This design was run with modified .lib files in place of the original ASAP7 PDK's. Gate delays, capacitances and power were changed (see the excerpt below), so these are not the results of the original ASAP7. The PDK's .lef, .gds and wire RC files are unchanged.

<file path="src/rtl/cla_pipe_adder_pkg.sv">
// cla_pipe_adder_pkg: shared defaults and types for the pipelined CLA adder.
// Holds default widths, the group count helper and the sign-bit bundle.
package cla_pipe_adder_pkg;

   localparam int NBIT_DEF  = 16;
   localparam int GBITS_DEF = 4;
   localparam int NSTAGE    = 3;

   // Operand sign bits carried down the pipe for the overflow flag
   typedef struct packed {
      logic am;
      logic bm;
   } sgn_t;

   function automatic int ngrp(input int nbit, input int gbits);
      return nbit / gbits;
   endfunction

endpackage

</file>
<file path="src/rtl/cla_pipe_adder_if.sv">
// cla_pipe_adder_if: operand/result streaming bundle with valid/ready.
// master = producer+consumer side, slave = adder side.
interface cla_pipe_adder_if
   import cla_pipe_adder_pkg::*;
#(
   parameter int NBIT = NBIT_DEF
);

   logic            in_valid;
   logic            in_ready;
   logic [NBIT-1:0] a;
   logic [NBIT-1:0] b;
   logic            c_in;
   logic            op;
   logic            out_valid;
   logic            out_ready;
   logic [NBIT-1:0] sum;
   logic            c_out;
   logic            ovf;

   modport master (
      output in_valid, a, b, c_in, op, out_ready,
      input  in_ready, out_valid, sum, c_out, ovf
   );

   modport slave (
      input  in_valid, a, b, c_in, op, out_ready,
      output in_ready, out_valid, sum, c_out, ovf
   );

endinterface

</file>
<file path="src/rtl/cla_group_lookahead.sv">
// cla_group_lookahead: combinational group generate/propagate.
// Ports: p, g (GBITS-wide per-bit terms) -> gg (group G), gp (group P).
module cla_group_lookahead #(
   parameter int GBITS = 4
) (
   input  logic [GBITS-1:0] p,
   input  logic [GBITS-1:0] g,
   output logic             gg,
   output logic             gp
);

   always_comb begin : c_grp
      gg = 1'b0;
      gp = 1'b1;
      for (int i = 0; i < GBITS; i++) begin
         gg = g[i] | (p[i] & gg);
         gp = gp & p[i];
      end
   end

endmodule

</file>
<file path="src/rtl/cla_pipe_adder.sv">
// cla_pipe_adder: 3-stage pipelined carry-lookahead add/subtract.
// Ports: clk, rst (sync, active-high), bus (slave: a, b, c_in, op, sum, c_out, ovf, valid/ready).
module cla_pipe_adder
   import cla_pipe_adder_pkg::*;
#(
   parameter int NBIT  = NBIT_DEF,
   parameter int GBITS = GBITS_DEF
) (
   input  logic           clk,
   input  logic           rst,
   cla_pipe_adder_if.slave bus
);

   localparam int NGRP = ngrp(NBIT, GBITS);

   if (NBIT < 2 || GBITS < 1 || (NBIT % GBITS) != 0) begin : g_chk
      $error("cla_pipe_adder: GBITS must divide NBIT and NBIT >= 2");
   end

   logic            en;
   logic [NBIT-1:0] bx;
   logic            cx;

   // S1
   logic            v1;
   logic [NBIT-1:0] p1;
   logic [NBIT-1:0] g1;
   logic            cx1;
   sgn_t            s1;

   // S2
   logic [NGRP-1:0] gg;
   logic [NGRP-1:0] gp;
   logic [NGRP-1:0] gc;
   logic            v2;
   logic [NBIT-1:0] p2;
   logic [NBIT-1:0] g2;
   logic [NGRP-1:0] gc2;
   sgn_t            s2;

   // S3
   logic [NBIT-1:0] s3;
   logic            co3;
   logic            ov3;
   logic            v3;
   logic [NBIT-1:0] sum_q;
   logic            co_q;
   logic            ov_q;

   // Whole pipe moves together; bubbles stay in place
   assign en           = !v3 || bus.out_ready;
   assign bus.in_ready = en;

   assign bx = bus.op ? ~bus.b : bus.b;
   assign cx = bus.op | bus.c_in;

   for (genvar k = 0; k < NGRP; k++) begin : g_la
      cla_group_lookahead #(.GBITS(GBITS)) u_la (
         .p  (p1[k*GBITS +: GBITS]),
         .g  (g1[k*GBITS +: GBITS]),
         .gg (gg[k]),
         .gp (gp[k])
      );
   end

   // Group carry-ins rippled across groups from the pipe carry-in
   always_comb begin : c_gc
      logic c;
      c  = cx1;
      gc = '0;
      for (int i = 0; i < NGRP; i++) begin
         gc[i] = c;
         c     = gg[i] | (gp[i] & c);
      end
   end

   // Intra-group ripple restarted at each group boundary
   always_comb begin : c_sum
      logic cr;
      cr  = 1'b0;
      s3  = '0;
      for (int i = 0; i < NBIT; i++) begin
         if ((i % GBITS) == 0) cr = gc2[i / GBITS];
         s3[i] = p2[i] ^ cr;
         cr    = g2[i] | (p2[i] & cr);
      end
      co3 = cr;
      ov3 = (s2.am == s2.bm) && (s3[NBIT-1] != s2.am);
   end

   always_ff @(posedge clk) begin : r_s1
      if (rst) begin
         v1  <= 1'b0;
         p1  <= '0;
         g1  <= '0;
         cx1 <= 1'b0;
         s1  <= '0;
      end else if (en) begin
         v1  <= bus.in_valid;
         p1  <= bus.a ^ bx;
         g1  <= bus.a & bx;
         cx1 <= cx;
         s1  <= '{am: bus.a[NBIT-1], bm: bx[NBIT-1]};
      end
   end

   always_ff @(posedge clk) begin : r_s2
      if (rst) begin
         v2  <= 1'b0;
         p2  <= '0;
         g2  <= '0;
         gc2 <= '0;
         s2  <= '0;
      end else if (en) begin
         v2  <= v1;
         p2  <= p1;
         g2  <= g1;
         gc2 <= gc;
         s2  <= s1;
      end
   end

   always_ff @(posedge clk) begin : r_s3
      if (rst) begin
         v3    <= 1'b0;
         sum_q <= '0;
         co_q  <= 1'b0;
         ov_q  <= 1'b0;
      end else if (en) begin
         v3    <= v2;
         sum_q <= s3;
         co_q  <= co3;
         ov_q  <= ov3;
      end
   end

   assign bus.out_valid = v3;
   assign bus.sum       = sum_q;
   assign bus.c_out     = co_q;
   assign bus.ovf       = ov_q;

endmodule

</file>
<file path="src/flat_wrapper.sv">
// flat-port wrapper written by rule: the top's interface ports become plain ports
module cla_pipe_adder_flat import cla_pipe_adder_pkg::*;
#(
   parameter int NBIT  = NBIT_DEF,
   parameter int GBITS = GBITS_DEF
)
  (clk, rst, bus_in_valid, bus_a, bus_b, bus_c_in, bus_op, bus_out_ready, bus_in_ready, bus_out_valid, bus_sum, bus_c_out, bus_ovf);
  cla_pipe_adder_if #(.NBIT(NBIT)) bus_i ();
  input  logic clk;
  input  logic rst;
  input wire logic [$bits(bus_i.in_valid)-1:0] bus_in_valid;
  input wire logic [$bits(bus_i.a)-1:0] bus_a;
  input wire logic [$bits(bus_i.b)-1:0] bus_b;
  input wire logic [$bits(bus_i.c_in)-1:0] bus_c_in;
  input wire logic [$bits(bus_i.op)-1:0] bus_op;
  input wire logic [$bits(bus_i.out_ready)-1:0] bus_out_ready;
  output wire logic [$bits(bus_i.in_ready)-1:0] bus_in_ready;
  output wire logic [$bits(bus_i.out_valid)-1:0] bus_out_valid;
  output wire logic [$bits(bus_i.sum)-1:0] bus_sum;
  output wire logic [$bits(bus_i.c_out)-1:0] bus_c_out;
  output wire logic [$bits(bus_i.ovf)-1:0] bus_ovf;
  assign bus_i.in_valid = bus_in_valid;
  assign bus_i.a = bus_a;
  assign bus_i.b = bus_b;
  assign bus_i.c_in = bus_c_in;
  assign bus_i.op = bus_op;
  assign bus_i.out_ready = bus_out_ready;
  assign bus_in_ready = bus_i.in_ready;
  assign bus_out_valid = bus_i.out_valid;
  assign bus_sum = bus_i.sum;
  assign bus_c_out = bus_i.c_out;
  assign bus_ovf = bus_i.ovf;
  cla_pipe_adder #(.NBIT(NBIT), .GBITS(GBITS)) u_core (.clk(clk), .rst(rst), .bus(bus_i));
endmodule
</file>
<file path="config.mk">
export PLATFORM = asap7
export DESIGN_NAME = cla_pipe_adder_flat
export DESIGN_NICKNAME = d
export VERILOG_FILES = /design/src/rtl/cla_pipe_adder_pkg.sv /design/src/rtl/cla_pipe_adder_if.sv /design/src/rtl/cla_group_lookahead.sv /design/src/rtl/cla_pipe_adder.sv /design/src/flat_wrapper.sv
export SDC_FILE = /design/constraint.sdc
export NUM_CORES = 1
export LEC_CHECK = 0
export ABC_AREA = 1
export BUFFER_PORTS_ARGS = -buffer_cell BUFx2_ASAP7_75t_R
export CORE_ASPECT_RATIO = 0.75
export CORE_MARGIN = 1.5
export CORE_UTILIZATION = 45
export CORNER = WC
export CTS_CLUSTER_SIZE = 28
export DETAILED_ROUTE_END_ITERATION = 10
export PLACE_DENSITY = 0.67
export SYNTH_ARGS = -nofsm -noshare
export SYNTH_HDL_FRONTEND = slang
export SYNTH_SLANG_ARGS = --single-unit
export WC_NLDM_LIB_FILES = /design/modified/asap7sc7p5t_AO_RVT_SS_nldm_211120.lib /design/modified/asap7sc7p5t_INVBUF_RVT_SS_nldm_220122.lib /design/modified/asap7sc7p5t_OA_RVT_SS_nldm_211120.lib /design/modified/asap7sc7p5t_SIMPLE_RVT_SS_nldm_211120.lib /design/modified/asap7sc7p5t_SEQ_RVT_SS_nldm_220123.lib
</file>
<file path="constraint.sdc">
# times in ps, capacitances in fF
create_clock -name clk -period 340 [get_ports clk]
set_clock_uncertainty 20 [all_clocks]
set_input_delay 34 -clock clk [delete_from_list [all_inputs] [get_ports clk]]
set_output_delay 34 -clock clk [all_outputs]
set_load 1 [all_outputs]
</file>
<file path="asap7_excerpts/config.mk">
# Excerpt of asap7/config.mk
# A value set with ?= is a default, which the design's own settings replace.
export DONT_USE_CELLS          = *x1p*_ASAP7* *xp*_ASAP7*
export DONT_USE_CELLS          += SDF* ICG*
export IO_PLACER_H             ?= M4
export IO_PLACER_V             ?= M5
export PLACE_DENSITY ?= 0.60
export MIN_ROUTING_LAYER       ?= M2
export MIN_CLK_ROUTING_LAYER   ?= M4
export MAX_ROUTING_LAYER       ?= M7
</file>
<file path="asap7_excerpts/tech.lef">
# Excerpt of asap7/lef/asap7_tech_1x_201209.lef
LAYER M1
  TYPE ROUTING ;
  DIRECTION VERTICAL ;
  PITCH 0.036 ;
  WIDTH 0.018 ;
END M1
LAYER M2
  TYPE ROUTING ;
  DIRECTION HORIZONTAL ;
  WIDTH 0.018 ;
  PITCH 0.045 0.036 ;
END M2
LAYER M3
  TYPE ROUTING ;
  DIRECTION VERTICAL ;
  PITCH 0.036 ;
  WIDTH 0.018 ;
END M3
LAYER M4
  TYPE ROUTING ;
  DIRECTION HORIZONTAL ;
  PITCH 0.048 ;
  WIDTH 0.024 ;
END M4
LAYER M5
  TYPE ROUTING ;
  DIRECTION VERTICAL ;
  PITCH 0.048 ;
  WIDTH 0.024 ;
END M5
LAYER M6
  TYPE ROUTING ;
  DIRECTION HORIZONTAL ;
  PITCH 0.064 ;
  WIDTH 0.032 ;
END M6
LAYER M7
  TYPE ROUTING ;
  DIRECTION VERTICAL ;
  PITCH 0.064 ;
  WIDTH 0.032 ;
  TYPE ROUTING ;
  DIRECTION VERTICAL ;
END M7
# Excerpt of asap7/lef/asap7sc7p5t_28_R_1x_220121a.lef
SITE asap7sc7p5t
  CLASS CORE ;
  SIZE 0.054 BY 0.270 ;
END asap7sc7p5t
</file>
<file path="asap7_excerpts/setRC.tcl">
# Excerpt of asap7/setRC.tcl
# Resistance in kohm and capacitance in fF, per um of wire. Final timing uses extracted values instead.
set_layer_rc -layer M2 -resistance 4.62311E-02 -capacitance 1.84542E-01
set_layer_rc -layer M3 -resistance 3.63251E-02 -capacitance 1.53955E-01
set_layer_rc -layer M4 -resistance 2.03083E-02 -capacitance 1.89434E-01
set_layer_rc -layer M5 -resistance 1.93005E-02 -capacitance 1.71593E-01
set_layer_rc -layer M6 -resistance 1.18619E-02 -capacitance 1.76146E-01
set_layer_rc -layer M7 -resistance 1.25311E-02 -capacitance 1.47030E-01
set_wire_rc -signal -resistance 3.23151E-02 -capacitance 1.73323E-01
set_wire_rc -clock -resistance 5.13971E-02 -capacitance 1.44549E-01
</file>
<file path="asap7_excerpts/modified/cells.lib">
/* modified .lib (not the original values) */
/* Excerpt of the modified library that the flow read. It holds, for a selection of cell families,
   the type with the most total area after synthesis (run 1). Some cells of the worst setup path
   after layout (run 1) are included. Some of that path's arcs have their delay table, with only the
   index points near the path's slews and loads. Where several tables fit an arc's edges, the
   slowest sets its delay; tables that set no delay on this path are left out. The other tables are
   samples, cut to their first index points. All files have the units and conditions of the first.
   Other cells, attributes and tables are omitted. */
/* /design/modified/asap7sc7p5t_AO_RVT_SS_nldm_211120.lib (modified) */
library (asap7sc7p5t_AO_RVT_SS_nldm_211120) {
  delay_model : table_lookup;
  capacitive_load_unit (1,ff);
  leakage_power_unit : "1pW";
  time_unit : "1ps";
  voltage_unit : "1V";
  input_threshold_pct_fall : 50;
  input_threshold_pct_rise : 50;
  nom_voltage : 0.63;
  output_threshold_pct_fall : 50;
  output_threshold_pct_rise : 50;
  slew_lower_threshold_pct_fall : 10;
  slew_lower_threshold_pct_rise : 10;
  slew_upper_threshold_pct_fall : 90;
  slew_upper_threshold_pct_rise : 90;
  lu_table_template (delay_template_7x7_x1) {
    variable_1 : input_net_transition;
    variable_2 : total_output_net_capacitance;
  }
  power_lut_template (power_template_7x7_x1) {
    variable_1 : input_transition_time;
    variable_2 : total_output_net_capacitance;
  }
  cell (AO21x1_ASAP7_75t_R) {
    area : 0.08748;
    leakage_power () {
      value : 1818.95;
    }
    pin (Y) {
      direction : output;
      function : "(A1 * A2) + (B)";
      timing () {
        related_pin : "B";
        timing_sense : positive_unate;
        timing_type : combinational;
        when : "(!A1 * A2)";
        cell_fall (delay_template_7x7_x1) {
          index_1 ("5, 10, 20, 40, 80");
          index_2 ("0.72, 1.44");
          values ( \
            "24.4092, 28.0242", \
            "25.3941, 28.9989", \
            "27.2225, 30.8364", \
            "30.8938, 34.5095", \
            "36.1922, 40.0699" \
          );
        }
      }
      internal_power () {
        related_pin : "B";
        when : "(!A1 * !A2)";
        rise_power (power_template_7x7_x1) {
          index_1 ("5, 10");
          index_2 ("0.72, 1.44, 2.88");
          values ( \
            "0.078439, 0.0810122, 0.0829787", \
            "0.0761669, 0.0788396, 0.080992" \
          );
        }
      }
    }
    pin (A1) {
      direction : input;
      capacitance : 0.519651;
      rise_capacitance : 0.519651;
      fall_capacitance : 0.512131;
    }
    pin (A2) {
      direction : input;
      capacitance : 0.533535;
      rise_capacitance : 0.533294;
      fall_capacitance : 0.533535;
    }
    pin (B) {
      direction : input;
      capacitance : 0.534432;
      rise_capacitance : 0.530594;
      fall_capacitance : 0.534432;
    }
  }
}
/* /design/modified/asap7sc7p5t_INVBUF_RVT_SS_nldm_220122.lib (modified) */
library (asap7sc7p5t_INVBUF_RVT_SS_nldm_211120) {
  lu_table_template (delay_template_7x7_x1) {
    variable_1 : input_net_transition;
    variable_2 : total_output_net_capacitance;
  }
  cell (BUFx12f_ASAP7_75t_R) {
    area : 0.26244;
    pin (Y) {
      direction : output;
      function : "A";
      timing () {
        related_pin : "A";
        timing_sense : positive_unate;
        timing_type : combinational;
        cell_fall (delay_template_7x7_x1) {
          index_1 ("10, 20, 40, 80");
          index_2 ("11.52, 23.04, 46.08, 92.16");
          values ( \
            "30.7071, 36.9265, 47.7638, 68.3695", \
            "34.4925, 40.6443, 51.5047, 72.1158", \
            "41.8339, 48.0248, 58.9057, 79.4576", \
            "52.5964, 59.0878, 70.1694, 90.7809" \
          );
        }
      }
    }
    pin (A) {
      direction : input;
      capacitance : 1.74063;
      rise_capacitance : 1.74063;
      fall_capacitance : 1.73986;
    }
  }
  cell (BUFx2_ASAP7_75t_R) {
    area : 0.0729;
    leakage_power () {
      value : 3451.2;
    }
    pin (Y) {
      direction : output;
      function : "A";
      timing () {
        related_pin : "A";
        timing_sense : positive_unate;
        timing_type : combinational;
        cell_rise (delay_template_7x7_x1) {
          index_1 ("20, 40, 80");
          index_2 ("1.44, 2.88, 5.76");
          values ( \
            "31.6908, 37.2806, 47.5303", \
            "38.9041, 44.5157, 54.7749", \
            "49.7071, 55.4767, 65.8703" \
          );
        }
      }
    }
    pin (A) {
      direction : input;
      capacitance : 0.4052;
      rise_capacitance : 0.4052;
      fall_capacitance : 0.4051;
    }
  }
  cell (INVx1_ASAP7_75t_R) {
    area : 0.04374;
    leakage_power () {
      value : 1612.32;
    }
    pin (Y) {
      direction : output;
      function : "!A";
      timing () {
        related_pin : "A";
        timing_sense : negative_unate;
        timing_type : combinational;
        cell_rise (delay_template_7x7_x1) {
          index_1 ("5, 10");
          index_2 ("0.72, 1.44");
          values ( \
            "7.45202, 10.9675", \
            "8.77913, 12.3188" \
          );
        }
      }
    }
    pin (A) {
      direction : input;
      capacitance : 0.549828;
      rise_capacitance : 0.549828;
      fall_capacitance : 0.549206;
    }
  }
}
/* /design/modified/asap7sc7p5t_OA_RVT_SS_nldm_211120.lib (modified) */
library (asap7sc7p5t_OA_RVT_SS_nldm_211120) {
  lu_table_template (delay_template_7x7_x1) {
    variable_1 : input_net_transition;
    variable_2 : total_output_net_capacitance;
  }
  power_lut_template (power_template_7x7_x1) {
    variable_1 : input_transition_time;
    variable_2 : total_output_net_capacitance;
  }
  cell (OA21x2_ASAP7_75t_R) {
    area : 0.10206;
    leakage_power () {
      value : 3194.47;
    }
    pin (Y) {
      direction : output;
      function : "(A1 * B) + (A2 * B)";
      timing () {
        related_pin : "A1";
        timing_sense : positive_unate;
        timing_type : combinational;
        cell_rise (delay_template_7x7_x1) {
          index_1 ("5, 10");
          index_2 ("1.44, 2.88, 5.76");
          values ( \
            "22.044, 26.2796, 33.6724", \
            "23.1617, 27.4032, 34.7984" \
          );
        }
      }
      internal_power () {
        related_pin : "B";
        when : "(!A1 * A2)";
        rise_power (power_template_7x7_x1) {
          index_1 ("5, 10");
          index_2 ("1.44, 2.88, 5.76");
          values ( \
            "0.0757097, 0.0790356, 0.0821343", \
            "0.0746504, 0.0778591, 0.0810112" \
          );
        }
      }
    }
    pin (A1) {
      direction : input;
      capacitance : 0.395014;
      rise_capacitance : 0.391415;
      fall_capacitance : 0.395014;
    }
    pin (A2) {
      direction : input;
      capacitance : 0.418051;
      rise_capacitance : 0.418051;
      fall_capacitance : 0.417452;
    }
    pin (B) {
      direction : input;
      capacitance : 0.409338;
      rise_capacitance : 0.409338;
      fall_capacitance : 0.404671;
    }
  }
}
/* /design/modified/asap7sc7p5t_SIMPLE_RVT_SS_nldm_211120.lib (modified) */
library (asap7sc7p5t_SIMPLE_RVT_SS_nldm_211120) {
  lu_table_template (delay_template_7x7_x1) {
    variable_1 : input_net_transition;
    variable_2 : total_output_net_capacitance;
  }
  cell (AND3x1_ASAP7_75t_R) {
    area : 0.08748;
    leakage_power () {
      value : 1779.2;
    }
    pin (Y) {
      direction : output;
      function : "(A * B * C)";
      timing () {
        related_pin : "A";
        timing_sense : positive_unate;
        timing_type : combinational;
        cell_rise (delay_template_7x7_x1) {
          index_1 ("5, 10");
          index_2 ("0.72, 1.44, 2.88");
          values ( \
            "24.9195, 29.4527, 37.3172", \
            "25.8601, 30.3666, 38.2536" \
          );
        }
      }
    }
    pin (A) {
      direction : input;
      capacitance : 0.548668;
      rise_capacitance : 0.547046;
      fall_capacitance : 0.548668;
    }
    pin (B) {
      direction : input;
      capacitance : 0.511133;
      rise_capacitance : 0.511133;
      fall_capacitance : 0.501984;
    }
    pin (C) {
      direction : input;
      capacitance : 0.510343;
      rise_capacitance : 0.510343;
      fall_capacitance : 0.499426;
    }
  }
  cell (NAND2x1_ASAP7_75t_R) {
    area : 0.08748;
    leakage_power () {
      value : 1907.21;
    }
    pin (Y) {
      direction : output;
      function : "(!A) + (!B)";
      timing () {
        related_pin : "A";
        timing_sense : negative_unate;
        timing_type : combinational;
        cell_rise (delay_template_7x7_x1) {
          index_1 ("5, 10, 20");
          index_2 ("0.72, 1.44");
          values ( \
            "9.81253, 12.9239", \
            "10.8904, 14.0285", \
            "13.2094, 16.3285" \
          );
        }
      }
    }
    pin (A) {
      direction : input;
      capacitance : 0.841658;
      rise_capacitance : 0.841658;
      fall_capacitance : 0.812102;
    }
    pin (B) {
      direction : input;
      capacitance : 0.841244;
      rise_capacitance : 0.84116;
      fall_capacitance : 0.841244;
    }
  }
  cell (NOR2x1_ASAP7_75t_R) {
    area : 0.08748;
    leakage_power () {
      value : 2177.57;
    }
    pin (Y) {
      direction : output;
      function : "(!A * !B)";
    }
    pin (A) {
      direction : input;
      capacitance : 0.68635;
      rise_capacitance : 0.666557;
      fall_capacitance : 0.68635;
    }
    pin (B) {
      direction : input;
      capacitance : 0.697627;
      rise_capacitance : 0.697627;
      fall_capacitance : 0.69637;
    }
  }
  cell (NOR2x2_ASAP7_75t_R) {
    area : 0.1458;
    pin (Y) {
      direction : output;
      function : "(!A * !B)";
      timing () {
        related_pin : "A";
        timing_sense : negative_unate;
        timing_type : combinational;
        cell_fall (delay_template_7x7_x1) {
          index_1 ("40, 80");
          index_2 ("1.44, 2.88, 5.76");
          values ( \
            "19.7263, 23.7023, 30.127", \
            "27.1684, 32.5003, 41.2129" \
          );
        }
      }
    }
    pin (A) {
      direction : input;
      capacitance : 1.32139;
      rise_capacitance : 1.28373;
      fall_capacitance : 1.32139;
    }
    pin (B) {
      direction : input;
      capacitance : 1.40687;
      rise_capacitance : 1.40687;
      fall_capacitance : 1.40503;
    }
  }
  cell (OR3x1_ASAP7_75t_R) {
    area : 0.08748;
    leakage_power () {
      value : 1297.88;
    }
    pin (Y) {
      direction : output;
      function : "(A) + (B) + (C)";
      timing () {
        related_pin : "A";
        timing_sense : positive_unate;
        timing_type : combinational;
        cell_rise (delay_template_7x7_x1) {
          index_1 ("5, 10, 20");
          index_2 ("0.72, 1.44");
          values ( \
            "11.5505, 14.4766", \
            "12.5976, 15.5381", \
            "14.6858, 17.6108" \
          );
        }
      }
    }
    pin (A) {
      direction : input;
      capacitance : 0.499753;
      rise_capacitance : 0.499753;
      fall_capacitance : 0.499079;
    }
    pin (B) {
      direction : input;
      capacitance : 0.464922;
      rise_capacitance : 0.458921;
      fall_capacitance : 0.464922;
    }
    pin (C) {
      direction : input;
      capacitance : 0.465396;
      rise_capacitance : 0.457266;
      fall_capacitance : 0.465396;
    }
  }
  cell (XOR2x2_ASAP7_75t_R) {
    area : 0.16038;
    leakage_power () {
      value : 3521.94;
    }
    pin (Y) {
      direction : output;
      function : "(A * !B) + (!A * B)";
      timing () {
        related_pin : "A";
        timing_sense : positive_unate;
        timing_type : combinational;
        when : "!B";
        cell_rise (delay_template_7x7_x1) {
          index_1 ("5, 10");
          index_2 ("1.44, 2.88, 5.76");
          values ( \
            "23.9735, 28.4046, 36.0394", \
            "25.0306, 29.4522, 37.0816" \
          );
        }
      }
    }
    pin (A) {
      direction : input;
      capacitance : 0.728639;
      rise_capacitance : 0.673816;
      fall_capacitance : 0.728639;
    }
    pin (B) {
      direction : input;
      capacitance : 0.774994;
      rise_capacitance : 0.774994;
      fall_capacitance : 0.768111;
    }
  }
}
/* /design/modified/asap7sc7p5t_SEQ_RVT_SS_nldm_220123.lib (modified) */
library (asap7sc7p5t_SEQ_RVT_SS_nldm_220123) {
  lu_table_template (delay_template_7x7) {
    variable_1 : input_net_transition;
    variable_2 : total_output_net_capacitance;
  }
  power_lut_template (passive_power_template_7x1) {
    variable_1 : input_transition_time;
  }
  cell (DFFHQNx1_ASAP7_75t_R) {
    area : 0.2916;
    leakage_power () {
      value : 4533.47;
    }
    pin (QN) {
      direction : output;
      function : "IQN";
      timing () {
        related_pin : "CLK";
        timing_sense : non_unate;
        timing_type : rising_edge;
        cell_rise (delay_template_7x7) {
          index_1 ("20, 40");
          index_2 ("1.44, 2.88");
          values ( \
            "91.8532, 105.868", \
            "99.4672, 113.482" \
          );
        }
      }
    }
    pin (CLK) {
      direction : input;
      capacitance : 0.35731;
      rise_capacitance : 0.357254;
      fall_capacitance : 0.35731;
      internal_power () {
        when : "(!D * !QN)";
        fall_power (passive_power_template_7x1) {
          index_1 ("5, 10");
          values ( \
            "0.406172, 0.404279" \
          );
        }
      }
    }
    pin (D) {
      direction : input;
      capacitance : 0.419781;
      rise_capacitance : 0.419781;
      fall_capacitance : 0.414926;
    }
    ff (IQN,IQNN) {
      clocked_on : "CLK";
      next_state : "!D";
    }
  }
}
</file>
(results with the modified .lib)
Word-level counts from Yosys, hierarchy flattened
Cells that the tools add are included.
- add/sub/neg operators: 0
- multipliers: 0
- div/mod/pow operators: 0
- magnitude comparators: 0
- equal/unequal tests: 2
- shift-type cells: 0
- muxes and demuxes: 1
- bitwise logic cells: 79
- reductions and logical operators: 3
- operator list (kind ; count):
    AND 1 bit ; 34
    OR 1 bit ; 26
    AND 16 bit ; 1
    2-to-1 mux 16 bit ; 1
    NOT 16 bit ; 1
    bitwise XOR 1 bit ; 16
    bitwise XOR 16 bit ; 1
    == test 1 bit ; 1
    logical AND 1 bit ; 1
    zero test 1 bit ; 1
    logical OR 1 bit ; 1
    != test 1 bit ; 1
- register bits: 94
- bits in latches: 0
- bits in writable memories: 0
- bits in read-only memories: 0
- bits of input ports: 38
- logic and storage cells: 101
- memories: 0

Depth between registers and ports, before layout
Gate-level depths: netlist (run 1).
- depth in word-level cells: 11
- depth in mapped cells: 8

Modules after synthesis
A second synthesis (run 1) with hierarchy kept.
- cells, all modules: 540
- area total of the unflattened synthesis: 69.474 µm²
- by module, submodules not included (module ; instances ; cells each ; area each (µm²) ; sequential area each (µm²)):
    cla_pipe_adder ; 1 ; 510 ; 66.893 ; 26.536
    cla_group_lookahead ; 3 ; 10 ; 0.860 ; 0.000

Worst setup path after synthesis (run 1)
OpenSTA, ideal clock, no wires.
- path kind: reg-to-reg
- from: reg u_core.v3 (netlist: u_core.bus.out_valid)
- to: reg u_core.g2[14]
- setup time: 33.0 ps
- data arrival time: 276.5 ps
- required time: 287.0 ps
- path slack: 10.5 ps
- stages on the path, launching flop included: 7
- path through: DFFHQNx1 -> NOR2x2 -> BUFx6f -> BUFx12f -> BUFx6f -> AO21x1 -> AOI21x1
- word-level cells in the longest chain between the ends: 2
- RTL lines (item ; RTL line ; text):
    start: declaration ; cla_pipe_adder.sv:45 ; logic v3;
    start signal: assignment ; cla_pipe_adder.sv:130 ; v3 <= v2;
    zero test 1 bit ; cla_pipe_adder.sv:51 ; assign en = !v3 || bus.out_ready;
    logical OR 1 bit ; cla_pipe_adder.sv:51 ;
    end signal: assignment ; cla_pipe_adder.sv:117 ; g2 <= g1;
    end: declaration ; cla_pipe_adder.sv:37 ; logic [NBIT-1:0] g2;
No other way between the ends.
A chain may end at the register's enable or synchronous reset.

Worst setup path after layout (run 1)
- from: reg u_core.v3 (netlist: u_core.bus.out_valid)
- to: reg u_core.p1[2]
- word-level cells in the longest chain between the ends: 2
- RTL lines (item ; RTL line ; text):
    zero test 1 bit ; cla_pipe_adder.sv:51 ;
    logical OR 1 bit ; cla_pipe_adder.sv:51 ;
    end signal: assignment ; cla_pipe_adder.sv:100 ; p1 <= bus.a ^ bx;
    end: declaration ; cla_pipe_adder.sv:26 ; logic [NBIT-1:0] p1;
No other way between the ends.

Cells and area after synthesis (run 1), for the excerpt's cell types
- cells by type (library cell ; count ; area (µm²)):
    DFFHQNx1 ; 91 ; 26.536
    OA21x2 ; 58 ; 5.919
    AO21x1 ; 65 ; 5.686
    XOR2x2 ; 32 ; 5.132
    INVx1 ; 98 ; 4.287
    BUFx2 ; 41 ; 2.989
    NAND2x1 ; 20 ; 1.750
    NOR2x1 ; 7 ; 0.612
    BUFx12f ; 2 ; 0.525
    OR3x1 ; 5 ; 0.437
    AND3x1 ; 4 ; 0.350
    NOR2x2 ; 1 ; 0.146
    other types (12) ; 112 ; 12.903
    total ; 536 ; 67.272

Worst setup path after layout (run 1), arc by arc
Loads are pin plus wire capacitance. Wire resistance can move a delay away from a plain table lookup.
- path kind: reg-to-reg
- clock arrival at the launching flip-flop: 94.0 ps
- arc by arc (library cell ; arc ; transitions ; wire delay to the input (ps) ; input transition (ps) ; fanout ; output load (fF) ; cell delay (ps)):
    DFFHQNx1 ; CLK to QN ; rise to rise ; 0.0 ; 33.3 ; 2 ; 2.02 ; 102.4
    NOR2x2 ; A to Y ; rise to fall ; 0.3 ; 53.2 ; 3 ; 5.36 ; 32.6
    BUFx12f ; A to Y ; fall to fall ; 0.4 ; 35.7 ; 36 ; 26.23 ; 43.1
    AO21x1 ; B to Y ; fall to fall ; 11.2 ; 50.0 ; 2 ; 0.98 ; 33.5
    AO21x1 ; B to Y ; fall to fall ; 0.1 ; 14.3 ; 1 ; 1.07 ; 27.9
    AOI21x1 ; A2 to Y ; fall to rise ; 0.1 ; 14.5 ; 1 ; 0.43 ; 12.1
    BUFx2 ; A to Y ; rise to rise ; 0.0 ; 22.2 ; 1 ; 0.50 ; 28.8
- data arrival time: 386.4 ps
- required time: 395.5 ps
- path slack: 9.1 ps

(results with the modified .lib)
==> impl_metrics.toml, run 1 <==
[sta]
post-route-period-util = 0.973
fmax_mhz = 3020
slew_headroom = 0.616
fin_crit_ps = 331
setup_slack_ps = 9.13
rsz0062_at_grt = "true"
setup-violations-final = 0
hold_violations = 0
worstMarginPinSlew_ps = 123
finalMaxSlewViolations = 0
holdWs_ps = 3.50

[critical_path]
endpoint_kind = "flip-flop"
cp_slowest_stage_delay_ps = 102
startpoint_type = "flip-flop"
crit_type = "reg2reg"
crit_buf_inv = 2
cpMostUsedCell = "AO21x1"
reg2reg_from = "u_core.bus.out_valid"
crit_path_start = "u_core.bus.out_valid"
cp_max_fo = 36
cp.arrival_ps = 386
crit_path_top_delay_cell = "DFFHQNx1"
crit_required_ps = 396
path_cells = "NOR2x2, BUFx12f, AO21x1, AO21x1, AOI21x1, BUFx2"
crit_family = "flip-flops"

[synthesis]
synth_area_um2 = 67.3
netlist_instances = 536
ys_seq_area_frac = 0.394
synth-seq-cells = 91
ys_async_sr_fraction = 0
synth_common_cells = "98 x INVx1, 91 x DFFHQNx1, 65 x AO21x1"
ys_types = 24
syn_avg_cell_area_um2 = 0.126
synth_top_area_frac = 0.394
ys.flop_type = "DFFHQNx1"
ys_warn_count = 1
synth_nets = 574
synth_area_leader_cell = "DFFHQNx1"
yosysMostFrequentCell = "INVx1"
yosys-top-cells-area = "DFFHQNx1 39%, OA21x2 8.8%, AO21x1 8.5%"

[drt]
wl_um = 1150
detail_route.iter0.violations = 78
drc = 0
wl_per_cell_um = 1.66
drt_pass1_iterations = 4
drtAntennaViolNets = 0
via_per_inst = 6.19
via_count = 4304

[final_layout]
multi_input_area_um2 = 29.3
drive_gt1_frac = 0.435
stdcell_count = 695
diodes = 0
area_delta_synth_final_pct = 12.0
nets = 655
final_util = 0.521
ff_latch_area_um2 = 26.5
fillerInstances = 743

[clock_network]
root_buffer = "BUFx4"
htreeDepth = 3
clock_latency_ps = 95
cts_buffers = 9
cts_tree = "built"
clkTransAtPathRegs_ps = 34
clockBufferDepth = 2
clock_sinks = 91

[place]
placed_cells = 608
pre_cts_slack_ps = 26.8
hpwl_um = 800
io_buffers = 57
gp_congestion = 0.534

[floorplan]
fp.dieH_um = 13.6
num_io_pins = 58
rows = 38
start_util = 0.465
core_area_um2 = 145
die_area_um2 = 233
die_w_um = 17.1

[hold_path]
hp-start = "bus_b[3]"
min-delay-path-class = "in2reg"

[grt]
first_global_vias = 3973
grt_max_degree = 49
grt_pass1_wl_um = 1850
grtUsageTotal = 0.0614
grt_overflow_total = 0

[pwr]
p_per_area_nw_per_um2 = 6330
power.leakage_nw = 1390
power.total_w = 0.000477
ir_worst_vdd_v = 0.00207

[job]
cap_violations = 0

[run_status]
status = "finished, final reports clean"
tightest hold or removal path: stages:
cell,delay (ps)
BUFx2,20
BUFx2,25
XOR2x2,29
INVx1,7
AO21x1,21
AOI21x1,9
repair_timing:
action / in CTS / in global routing
pin swaps: 1 / 1
hold endpoints to repair: 45 / 9
endpoints found under the setup margin: 2 / 9
resized for setup: 3 / 10
setup buffers: 5 / 4
hold buffers: 58 / 8
stage by stage:
| step | area [um^2] | setup TNS (ps) |
|---|---|---|
| after global placement | 68.0 | 0 |
| after CTS | 73.9 | 0 |
| after global routing | 75.3 | -9.93 |
| final | 75.3 | 0 |
| after detailed placement | 68.0 | 0 |
| after floorplan | 67.3 | 0 |
kinds of logic after synthesis:
group,synth area share
and+or+nand+nor,0.0574
DFF,0.394
AOI/OAI and AO/OA,0.301
xor gates and xnor gates,0.0763
buffers and inverters,0.171
flip-flops by register name, summed over array words and instances, names as in the netlist, 2 cells and up:
name,count
u_core.gc2,4
u_core.p1,16
u_core.g1,16
u_core.s2,2
u_core.s1,2
u_core.p2,16
u_core.g2,13
u_core.bus.sum,16
routing by layer:
metal	wire, um	track usage	up-vias
M3	461	0.102	184
M5	31	0.0153	0
M4	99	0.0264	32
M6	0	0	0
M2	558	0.157	2261
M7	0	0	-
M1	-	-	1827
placed cells by master, fill, tap and decap left out, types with 7 or more instances in the layout:
cell	instances
BUFx2	124
INVx1	98
DFFHQNx1	91
AO21x1	65
OA21x2	58
AOI21x1	45
XOR2x2	32
NAND2x1	20
OA211x2	17
BUFx3	14
OAI21x1	11
BUFx4	9
NOR2x1	7
cell type report:
| type | count | area share |
|---|---|---|
| Clock buffer | 13 | 0.0166 |
| Timing Repair Buffer | 144 | 0.155 |
| Inverter | 99 | 0.0583 |
| Multi-Input combinational cell | 272 | 0.388 |
| Sequential cell | 91 | 0.352 |
| Tap cell | 76 | 0.0294 |
final timing paths:
kind	end	slack [ps]	cells past startpoint
worst max-delay path	u_core.p1[2]	9	6
worst min-delay path	u_core.p1[3]	3	6
worst max register to register	u_core.p1[2]	9	6
worst min register to register	u_core.s2[0]	55	1
where the power goes:
group | internal (W) | switching [W] | total [W] | leakage (nW)
sequential | 0.000248 | 0.0000107 | 0.000259 | 360
clock | 0.0000500 | 0.0000635 | 0.000114 | 35.8
combinational | 0.0000561 | 0.0000470 | 0.000104 | 992
total | 0.000354 | 0.000121 | 0.000477 | 1390
No activity file was read; power rests on OpenSTA's default activity.
==> run 2: changes to the inputs <==
--- a/config.mk
+++ b/config.mk
@@ -8,2 +8,3 @@
 export ABC_AREA = 1
+export ABC_CLOCK_PERIOD_IN_PS = 340
 export BUFFER_PORTS_ARGS = -buffer_cell BUFx2_ASAP7_75t_R
==> constraint.sdc (replaced) <==
# times in ps, capacitances in fF
create_clock -name clk -period 340 [get_ports clk]
set_clock_uncertainty 20 [all_clocks]
set_input_delay 17 -clock clk [delete_from_list [all_inputs] [get_ports clk]]
set_output_delay 17 -clock clk [all_outputs]
set_load 1 [all_outputs]
(results with the modified .lib)
==> impl_metrics.toml, run 2 (synthesis results as in run 1) <==
[place]
io_buffers = 57
hpwl_um = 807
placed_cells = 606
gp_congestion = 0.521

[job]
cap_violations = 0

[drt]
detail_route.iter0.violations = 57
wl_um = 1180
via_per_inst = 6.18
wl_per_cell_um = 1.61
drtAntennaViolNets = 0
drc = 0
via_count = 4541
drt_pass1_iterations = 3

[pwr]
ir_worst_vdd_v = 0.00194
power.total_w = 0.000488
p_per_area_nw_per_um2 = 6250
power.leakage_nw = 1440

[critical_path]
crit_type = "reg2reg"
crit_required_ps = 393
reg2reg_slack_ps = 5
r2r.worst_path.cells = 6
r2r_end = "u_core.p1[5]"
endpoint_kind = "flip-flop"
startpoint_type = "flip-flop"
cp_max_fo = 35
cp.arrival_ps = 388
reg2reg_from = "u_core.bus.out_valid"

[sta]
worstMarginPinSlew_ps = 127
fin_crit_ps = 335
finalMaxSlewViolations = 0
rsz0062_at_grt = "true"
fmax_mhz = 2990
setup_tns_ps = 0
hold_violations = 0
setup-violations-final = 0
post-route-period-util = 0.984
slew_headroom = 0.604

[clock_network]
root_buffer = "BUFx4"
cts_buffers = 9
clockBufferDepth = 2
clock_sinks = 91
clkTransAtPathRegs_ps = 36
cts_tree = "built"
clock_latency_ps = 97
htreeDepth = 3

[final_layout]
fillerInstances = 762
diodes = 0
layout_commonest_cell = "BUFx2"
drive_gt1_frac = 0.469
stdcell_count = 735
final_cell_mix = "167 x BUFx2, 98 x INVx1, 91 x DFFHQNx1"
final_util = 0.540
nets = 693
area_delta_synth_final_pct = 16.1

[floorplan]
rows = 38
num_io_pins = 58
die_area_um2 = 233
start_util = 0.465
die_w_um = 17.1
core_area_um2 = 145
fp.dieH_um = 13.6

[grt]
first_global_vias = 4346
grtUsageTotal = 0.0648
grt_max_degree = 41
grt_pass1_wl_um = 1970
grt_overflow_total = 0

[hold_path]
hp-start = "bus_b[15]"
min_path_cells = 6
min-delay-path-class = "in2reg"
hold_end = "u_core.p1[15]"

[run_status]
status = "finished, final reports clean"
[run 2: worst max-delay path by stage]
stage                                    start             to  slack (ps)  depth (start not counted)
after CTS                 u_core.bus.out_valid   bus_in_ready           1                          4
final                     u_core.bus.out_valid   u_core.p1[5]           5                          6
after global routing      u_core.bus.out_valid   bus_in_ready          -6                          4
after detailed placement  u_core.bus.out_valid   u_core.p1[1]          39                          5
after floorplan           u_core.bus.out_valid  u_core.g2[14]          11                          6
after global placement    u_core.bus.out_valid   u_core.p1[4]          42                          5
[run 2: repair_timing]
action                                 4_1_cts  5_1_grt
setup buffers                                2        1
hold buffers                               109        1
gates cloned                                 1        0
pin swaps                                    1        1
setup endpoints to repair                    1       15
gates resized for setup                      2        9
endpoints found under the hold margin       74        1
[run 2: stage by stage]
step,hold slack [ps],instance area [um^2],setup slack [ps]
2_1_floorplan,0.805,67.3,10.5
6_report,2.03,78.1,5.35
3_3_place_gp,39.2,67.8,42.1
3_5_place_dp,38.1,67.8,39.1
4_1_cts,0.0707,77.6,1.31
5_1_grt,0.568,78.1,-5.85
[run 2: metal layers]
layer,track usage,vias up,wire length (um)
M1,-,1905,-
M2,0.155,2402,531
M3,0.119,199,517
M4,0.0250,35,97
M5,0.0170,0,37
M6,0,0,0
M7,0,-,0
[run 2: power by group]
part	internal [W]	total, W	switching [W]
combinational	0.0000602	0.000109	0.0000480
sequential	0.000248	0.000259	0.0000110
clock	0.0000533	0.000120	0.0000666
[run 2: critical path: stages, from the launching register on]
cell and delay [ps]:
DFFHQNx1 102, NOR2x2 24, BUFx3 40, BUFx12f 39, AO21x1 34, AO21x1 27
AOI21x1 13
[run 2: area by class of cell]
class / instances / area (um^2) / area share
tap: 76 / 2.22 / 0.0284
multi-input combinational: 272 / 29.3 / 0.375
inverter: 99 / 4.36 / 0.0558
sequential: 91 / 26.5 / 0.340
clock inverter: 2 / 0.131 / 0.00168
timing repair buffer: 182 / 14.3 / 0.183
clock buffer: 13 / 1.30 / 0.0166
==> run 3: changes to the inputs <==
ABC_CLOCK_PERIOD_IN_PS = 325   (was 340)
BUFFER_PORTS_ARGS = -buffer_cell BUFx3_ASAP7_75t_R   (was -buffer_cell BUFx2_ASAP7_75t_R)
clock period = 325 ps   (was 340 ps; I/O delays follow)
(results with the modified .lib)
==> impl_metrics.toml, run 3 (synthesis results as in run 1) <==
[critical_path]
cp.arrival_ps = 383
crit_required_ps = 378
reg2reg_slack_ps = -5
startpoint_type = "flip-flop"
cp_max_fo = 27
crit_type = "reg2reg"
r2r_end = "u_core.p1[8]"
crit_end = "u_core.p1[8]"
crit_path_start = "u_core.bus.out_valid"
endpoint_kind = "flip-flop"
r2r.worst_path.cells = 6
reg2reg_from = "u_core.bus.out_valid"

[floorplan]
rows = 38
fp.dieH_um = 13.6
die_w_um = 17.1
start_util = 0.465
num_io_pins = 58
core_area_um2 = 145
die_area_um2 = 233

[grt]
grtUsageTotal = 0.0676
grt_pass1_wl_um = 2050
grt_overflow_total = 0
first_global_vias = 4479
grt_max_degree = 49

[final_layout]
final_cell_area_um2 = 81.5
fillerInstances = 746
nets = 717
final_cell_mix = "128 x BUFx2, 97 x INVx1, 91 x DFFHQNx1"
diodes = 0
area_delta_synth_final_pct = 21.1
layout_commonest_cell = "BUFx2"
final_util = 0.564
drive_gt1_frac = 0.490

[drt]
wl_per_cell_um = 1.68
detail_route.iter0.violations = 86
drt_pass1_iterations = 4
drtAntennaViolNets = 0
wl_m2_um = 579
dr_wl_m3_um = 562
via_per_inst = 6.12
wl_um = 1270
drc = 0
via_count = 4650
routed-wl-m4_um = 98

[pwr]
ir_worst_vdd_v = 0.00236
power.leakage_nw = 1610
p_per_area_nw_per_um2 = 6520
power.total_w = 0.000531

[sta]
rsz0062_at_grt = "true"
setup-violations-final = 8
post-route-period-util = 1.02
fin_crit_ps = 330
slew_headroom = 0.580
setup_tns_ps = -20.8
finalMaxSlewViolations = 0
fmax_mhz = 3030
worstMarginPinSlew_ps = 134
hold_violations = 0
setup_slack_ps = -5.07

[clock_network]
cts_tree = "built"
clkTransAtPathRegs_ps = 36
root_buffer = "BUFx4"
clock_sinks = 91
clock_latency_ps = 95
cts_buffers = 9
clockBufferDepth = 2
htreeDepth = 3

[hold_path]
hp-start = "bus_op"
min-delay-path-class = "in2reg"

[run_status]
status = "finished with violations"
violations = "negative setup slack"

[place]
placed_area_um2 = 69.1
io_buffers = 57
gp_congestion = 0.533
hpwl_um = 824

[job]
cap_violations = 0
-- run 3: per-layer routing --
layer / vias up / track usage / share of wire
M6: 0 / 0 / 0
M2: 2476 / 0.160 / 0.45
M4: 31 / 0.0243 / 0.077
M7: - / 0 / 0
M1: 1954 / - / -
M5: 0 / 0.0170 / 0.026
M3: 189 / 0.128 / 0.44
-- run 3: cell type report --
cell class / instances / area (um^2) / area share
multi-input cells: 272 / 29.3 / 0.359
flip-flops and latches: 91 / 26.5 / 0.326
repair buffers: 206 / 17.5 / 0.215
inverters: 99 / 4.39 / 0.0539
well taps: 76 / 2.22 / 0.0272
clock buffers: 15 / 1.53 / 0.0188
clock inverters: 1 / 0.0583 / 0.000716
-- run 3: worst min path at each step --
stage                    end  slack (ps)  cells past startpoint
6_report        u_core.p1[3]           3                      5
5_1_grt         u_core.p1[1]           2                      5
4_1_cts        u_core.p1[15]         0.3                      6
3_5_place_dp   u_core.p1[15]          35                      3
3_3_place_gp   u_core.p1[15]          35                      3
2_1_floorplan  u_core.p1[12]        0.06                      2
-- run 3: power breakdown --
part           internal [W]  switching (W)
clock network     0.0000639      0.0000690
logic             0.0000725      0.0000533
registers          0.000259      0.0000112
total              0.000396       0.000133
-- run 3: through the flow --
step	worst slack [ps]	hold slack, ps	cells
finish	-5.07	2.85	760
global route	-15.8	1.52	760
CTS	-5.64	0.336	755
detailed placement	22.8	34.8	610
global placement	26.2	34.8	610
floorplan	-1.08	0.0554	536
-- run 3: repair_timing --
item                                    CTS  global route
pin swaps                                 1             1
setup buffers                             4             3
hold buffers                            125             1
endpoints found under the hold margin    60             2
gates cloned                              1             1
endpoints found under the setup margin    2            37
resized for setup                        10             7
-- run 3: critical path: stages, from the launching register on --
cell and delay, ps:
DFFHQNx1 103, NOR2x2 23, BUFx3 41, BUFx12f 39
AO21x1 32, AO21x1 30, AOI21x1 13
